===== src/rtl/beehive_vr_pkg.sv =====
// rtl/beehive_vr_pkg.sv - shared VR message types, field geometry and commit engine states
package beehive_vr_pkg;

    localparam int VR_VIEW_W      = 64;
    localparam int VR_OPNUM_W     = 64;
    // Field offsets are counted in bits down from the MSB of the first payload word
    localparam int VR_VIEW_OFF    = 0;
    localparam int VR_OPNUM_OFF   = VR_VIEW_OFF + VR_VIEW_W;
    localparam int VR_HDR_BYTES   = (VR_VIEW_W + VR_OPNUM_W) / 8;

    typedef struct packed {
        logic [31:0] src_ip;
        logic [31:0] dst_ip;
        logic [15:0] src_port;
        logic [15:0] dst_port;
        logic [15:0] data_length;
    } udp_info;

    typedef enum logic [2:0] {
        ST_IDLE   = 3'd0,
        ST_HDR    = 3'd1,
        ST_DRAIN  = 3'd2,
        ST_DECIDE = 3'd3,
        ST_UPD    = 3'd4
    } commit_state_e;

endpackage


===== src/rtl/commit_eng.sv =====
// rtl/commit_eng.sv - validates VR commit messages and advances the replica commit opnum
module commit_eng
    import beehive_vr_pkg::*;
#(
    parameter int NOC_DATA_W     = 512,
    parameter int NOC_PADBYTES   = NOC_DATA_W / 8,
    parameter int NOC_PADBYTES_W = $clog2(NOC_PADBYTES)
) (
    input  logic                      clk,
    input  logic                      rst_n,

    input  logic                      commit_msg_val,
    input  udp_info                   commit_pkt_info,
    output logic                      commit_msg_rdy,

    input  logic                      commit_req_val,
    input  logic [NOC_DATA_W-1:0]     commit_req,
    input  logic                      commit_req_last,
    input  logic [NOC_PADBYTES_W-1:0] commit_req_padbytes,
    output logic                      commit_req_rdy,

    input  logic [63:0]               cur_view,
    input  logic                      status_normal,

    output logic                      commit_upd_val,
    output logic [63:0]               commit_upd_opnum,
    input  logic                      commit_upd_rdy,

    output logic [63:0]               last_commit_opnum,
    output logic                      commit_eng_rdy,
    output logic [31:0]               applied_cnt,
    output logic [31:0]               drop_cnt
);

    commit_state_e state, state_next;

    logic [15:0]           data_length_r;
    logic [VR_VIEW_W-1:0]  view_r;
    logic [VR_OPNUM_W-1:0] opnum_r;

    logic msg_hs;
    logic req_hs;
    logic upd_hs;
    logic accept;

    logic [VR_VIEW_W-1:0]  req_view;
    logic [VR_OPNUM_W-1:0] req_opnum;

    assign req_view  = commit_req[NOC_DATA_W-1-VR_VIEW_OFF -: VR_VIEW_W];
    assign req_opnum = commit_req[NOC_DATA_W-1-VR_OPNUM_OFF -: VR_OPNUM_W];

    // Ready/valid outputs are gated by rst_n so they read 0 while reset is held
    assign commit_msg_rdy   = rst_n && (state == ST_IDLE);
    assign commit_eng_rdy   = rst_n && (state == ST_IDLE);
    assign commit_req_rdy   = rst_n && ((state == ST_HDR) || (state == ST_DRAIN));
    assign commit_upd_val   = rst_n && (state == ST_UPD);
    assign commit_upd_opnum = opnum_r;

    assign msg_hs = commit_msg_val && commit_msg_rdy;
    assign req_hs = commit_req_val && commit_req_rdy;
    assign upd_hs = commit_upd_val && commit_upd_rdy;

    // Equal opnum is a duplicate commit and must not be re-applied
    assign accept = (data_length_r >= 16'(VR_HDR_BYTES))
                 && status_normal
                 && (view_r == cur_view)
                 && (opnum_r > last_commit_opnum);

    always_ff @(posedge clk or negedge rst_n) begin
        if (!rst_n) begin
            state <= ST_IDLE;
        end else begin
            state <= state_next;
        end
    end

    always_comb begin
        state_next = state;
        case (state)
            ST_IDLE: begin
                if (msg_hs) begin
                    state_next = ST_HDR;
                end
            end
            ST_HDR: begin
                if (req_hs) begin
                    state_next = commit_req_last ? ST_DECIDE : ST_DRAIN;
                end
            end
            ST_DRAIN: begin
                if (req_hs && commit_req_last) begin
                    state_next = ST_DECIDE;
                end
            end
            ST_DECIDE: begin
                state_next = accept ? ST_UPD : ST_IDLE;
            end
            ST_UPD: begin
                if (upd_hs) begin
                    state_next = ST_IDLE;
                end
            end
            default: begin
                state_next = ST_IDLE;
            end
        endcase
    end

    always_ff @(posedge clk or negedge rst_n) begin
        if (!rst_n) begin
            data_length_r <= '0;
            view_r        <= '0;
            opnum_r       <= '0;
        end else begin
            if (msg_hs) begin
                data_length_r <= commit_pkt_info.data_length;
            end
            if ((state == ST_HDR) && req_hs) begin
                view_r  <= req_view;
                opnum_r <= req_opnum;
            end
        end
    end

    always_ff @(posedge clk or negedge rst_n) begin
        if (!rst_n) begin
            last_commit_opnum <= '0;
            applied_cnt       <= '0;
            drop_cnt          <= '0;
        end else begin
            if ((state == ST_DECIDE) && !accept) begin
                drop_cnt <= drop_cnt + 32'd1;
            end
            if (upd_hs) begin
                last_commit_opnum <= opnum_r;
                applied_cnt       <= applied_cnt + 32'd1;
            end
        end
    end

    // Address, port and padding metadata are carried on the interface but not needed here
    logic unused_inputs;
    assign unused_inputs = ^{commit_req_padbytes, commit_pkt_info.src_ip,
                             commit_pkt_info.dst_ip, commit_pkt_info.src_port,
                             commit_pkt_info.dst_port, commit_req};

endmodule


===== config.mk =====
export PLATFORM = ihp-sg13g2
export DESIGN_NAME = commit_eng
export DESIGN_NICKNAME = d
export VERILOG_FILES = /design/src/rtl/beehive_vr_pkg.sv /design/src/rtl/commit_eng.sv
export SDC_FILE = /design/constraint.sdc
export NUM_CORES = 1
export LEC_CHECK = 0
export BUFFER_PORTS_ARGS = -buffer_cell sg13g2_buf_2
export CAP_MARGIN = 5
export CORE_MARGIN = 24
export CORE_UTILIZATION = 30
export CTS_CLUSTER_DIAMETER = 50
export DETAILED_ROUTE_END_ITERATION = 8
export PLACE_DENSITY_LB_ADDON = 0.08
export SETUP_SLACK_MARGIN = 0.4
export SYNTH_ARGS = -nofsm -noshare
export SYNTH_HDL_FRONTEND = slang
export SYNTH_SLANG_ARGS = --single-unit

===== constraint.sdc =====
create_clock -name clk -period 2.74 [get_ports clk]
set_clock_uncertainty 0.2 [all_clocks]
set_input_delay 0.137 -clock clk [delete_from_list [all_inputs] [get_ports clk]]
set_output_delay 0.137 -clock clk [all_outputs]
set_load 0.02 [all_outputs]

==> metrics.txt <==
vias in the first global route=~12k; register area share after synthesis=0.556; Mapped Area=0.0239 mm2; Worst-path clk slew=0.02 ns; # nets final=~2.6k; overall power=between 15 and 20 mW; I/O Buffers=just over 400; maximum fanout along the worst path=8; final hold violation count=0; Worst-Skew Late Latency=about 0.28 ns; commonest cells after routing, fill and taps aside=415 x buf_2, 257 x dfrbpq_1, 164 x mux2_1; Worst setup SP type=flop; initial antenna violation count=0; Clk pwr share=0.316; H-tree depth=3; crit end category=flop; Crit path top cell by count=a221oi_1; VDD IR max=about 9000 uV; Final Max Slew Viols=0; critical path class=reg2reg; outcome=finished clean; Inst Count DP=1663; Power per Cell Area=approximately 500 mW/mm2; total congestion overflow=0; Layout area overhead=43.1%; clk sinks=approximately 270; largest net degree at the start of global routing=9; Vias/cell=approximately 5.7; Num CTS Buffers=60; Least-Margin Pin Slew=0.349 ns; CP max stage delay=0.23 ns; CTS max path bufs=3; share of cells above drive strength 1=0.283; # Taps=0; Slew Limit Headroom=0.861; final instance area=0.0342 mm2; switching share of total power=0.253; Worst EP arrival=between 2 and 2.5 ns; largest area contributor in the netlist=dfrbpq_1; CP top delay family=compound AO/OA/AOI/OAI gates; Die W=roughly 330 um; Initial Util=0.307; Placer Congestion=0.599; Netlist cell types=32; Core Util, Final=0.439; Die Span Y=roughly 330 um; commonest non-fill, non-tap cell in the layout=buf_2; drt wl/cell=37.8 um; xor/xnor cell area share of the yosys netlist=0.0833; Finished Layout Cells=approximately 1.9k; DR vias=11.1k; Ys Warns=1; slowest cell on the critical path=dfrbpq_1; Antenna diodes=0; complex-gate fraction of the synthesized area=0.0472; Fmax=~0.46 GHz; Static Leak=~3000 nW; drt drc=0; die area=roughly 0.11 mm2; internal power=between 10 and 15 mW; Fin Hold WS=around 0.08 ns; simple-gate share of the synthesized area=0.167; DP Area=~0.028 mm2; mux contribution to synthesized area=0.125; top-area cell type share of the netlist area=0.556; class of the worst hold path=reg2reg; fin crit share=0.798; max-fanout violation count=0; worst-path cell chain=nand2b_1 > and3_1 > a221oi_1 > o21ai_1 > a221oi_1 > a21o_1 > nand4_1 > buf_4 > a21oi_2 > buf_8 > buf_2 > nand3_1 > xnor2_1; gr usage total=0.0859; ANT nets after route=0; Routed WL=approximately 73000 um; std cell rows=between 70 and 80; Ports=897; DRT iter0 DRCs=approximately 440; core area=slightly below 0.08 mm2; net load switching power=4.30 mW; Mapped Cells=approximately 1.2k; Synth area leaders=dfrbpq_1 56%, mux2_1 12%, xnor2_1 6.1%; Syn Nets=between 1.5k and 2k; DP HPWL=60700 um; FF+latch count, synth=~270; WP data required=approximately 2.7 ns; RSZ-0062 raised after global routing=yes; Initial DRT Pass Iterations=4; CTS tree=done; Buf+Inv Stages, Crit Path=3; Final min period=2.19 ns; Max Cap Viol=0; clk root buf=buf_16; Post-Syn Area per Cell=20.0 um2; sequential share of power=0.463; global-route wire length before repair=~100000 um; largest family of logic cells by synthesized area=simple AND/OR/NAND/NOR gates; Logic pwr share=0.221; endpoints failing setup=0; Fillers=around 4.6k
## path summary, 6_finish.rpt
kind / start / end / slack [ns] / cells past startpoint
max: commit_upd_opnum[51] / drop_cnt[18] / 0.55 / 13
min: applied_cnt[31] / applied_cnt[31] / 0.08 / 1
max reg2reg: commit_upd_opnum[51] / drop_cnt[18] / 0.55 / 13
min reg2reg: applied_cnt[31] / applied_cnt[31] / 0.08 / 1
max in group asynchronous: rst_n / applied_cnt[7] / 0.74 / 8
min in group asynchronous: rst_n / state[2] / 0.09 / 2
## layer usage
| layer | vias up | part of all wire | routed length (um) | track usage |
|---|---|---|---|---|
| Metal1 | 5830 | - | - | - |
| Metal2 | 5144 | 0.42 | 30900 | 0.166 |
| Metal3 | 112 | 0.56 | 41100 | 0.175 |
| Metal4 | 0 | 0.014 | 1020 | 0 |
| Metal5 | - | 0 | 0 | 0 |
## cells in the mapped netlist (all sizes together)
cell type and instances:
a221oi 11, a21o 6, a22oi 6, inv 46
o21ai 72, nor4 32, nor2 21, nand2b 81
nor3 28, nand3 31, nor2b 51, or4 1
and2 13, mux2 164, xor2 36, dfrbpq 271
or3 2, or2 7, and3 6, nand4 49
nand3b 7, a21oi 19, nand2 89, xnor2 101
buf 35, and4 10
## power groups by stage
stage          clock (mW)  combinational, mW  sequential, mW
2_1_floorplan           0               1.95            7.92
3_3_place_gp            0               3.60            7.89
3_5_place_dp            0               3.60            7.90
4_1_cts              5.42               3.77            7.89
5_1_grt              5.59               4.11            8.03
6_report             5.38               3.76            7.87
## sequential cells by signal, summed over array words and instances (netlist names)
name / count
last_commit_opnum: 64
applied_cnt: 32
data_length_r: 12
view_r: 64
state: 3
drop_cnt: 32
commit_upd_opnum: 64
## final cells by class
cell class / count / area [um2] / share of cell area
Multi-Input combinational cell: 843 / 10200 / 0.298
Clock inverter: 28 / 203 / 0.00595
Timing Repair Buffer: 668 / 7000 / 0.205
Inverter: 46 / 250 / 0.00733
Clock buffer: 75 / 3230 / 0.0945
Sequential cell: 271 / 13300 / 0.389
## cell families after synthesis
family,count (synthesis)
simple gates,428
xor+xnor,137
buf+inv,81
compound gates,114
mux,164
flops,271
## through the flow
stage | setup TNS [ns] | setup slack (ns)
final | 0 | 0.553
after global routing | 0 | 0.390
after CTS | 0 | 0.404
after detailed placement | -0.0571 | -0.0404
after global placement | -0.110 | -0.0384
after floorplan | 0 | 0.577
## what timing repair did
| action | CTS | global route |
|---|---|---|
| pin swaps | 15 | 17 |
| endpoints found under the setup margin | 37 | 34 |
| setup buffers | 10 | 10 |
| hold buffers | 145 | 0 |
| resized for setup | 15 | 16 |
| endpoints found under the hold margin | 144 | 0 |
No activity file was read; power rests on OpenSTA's default activity.
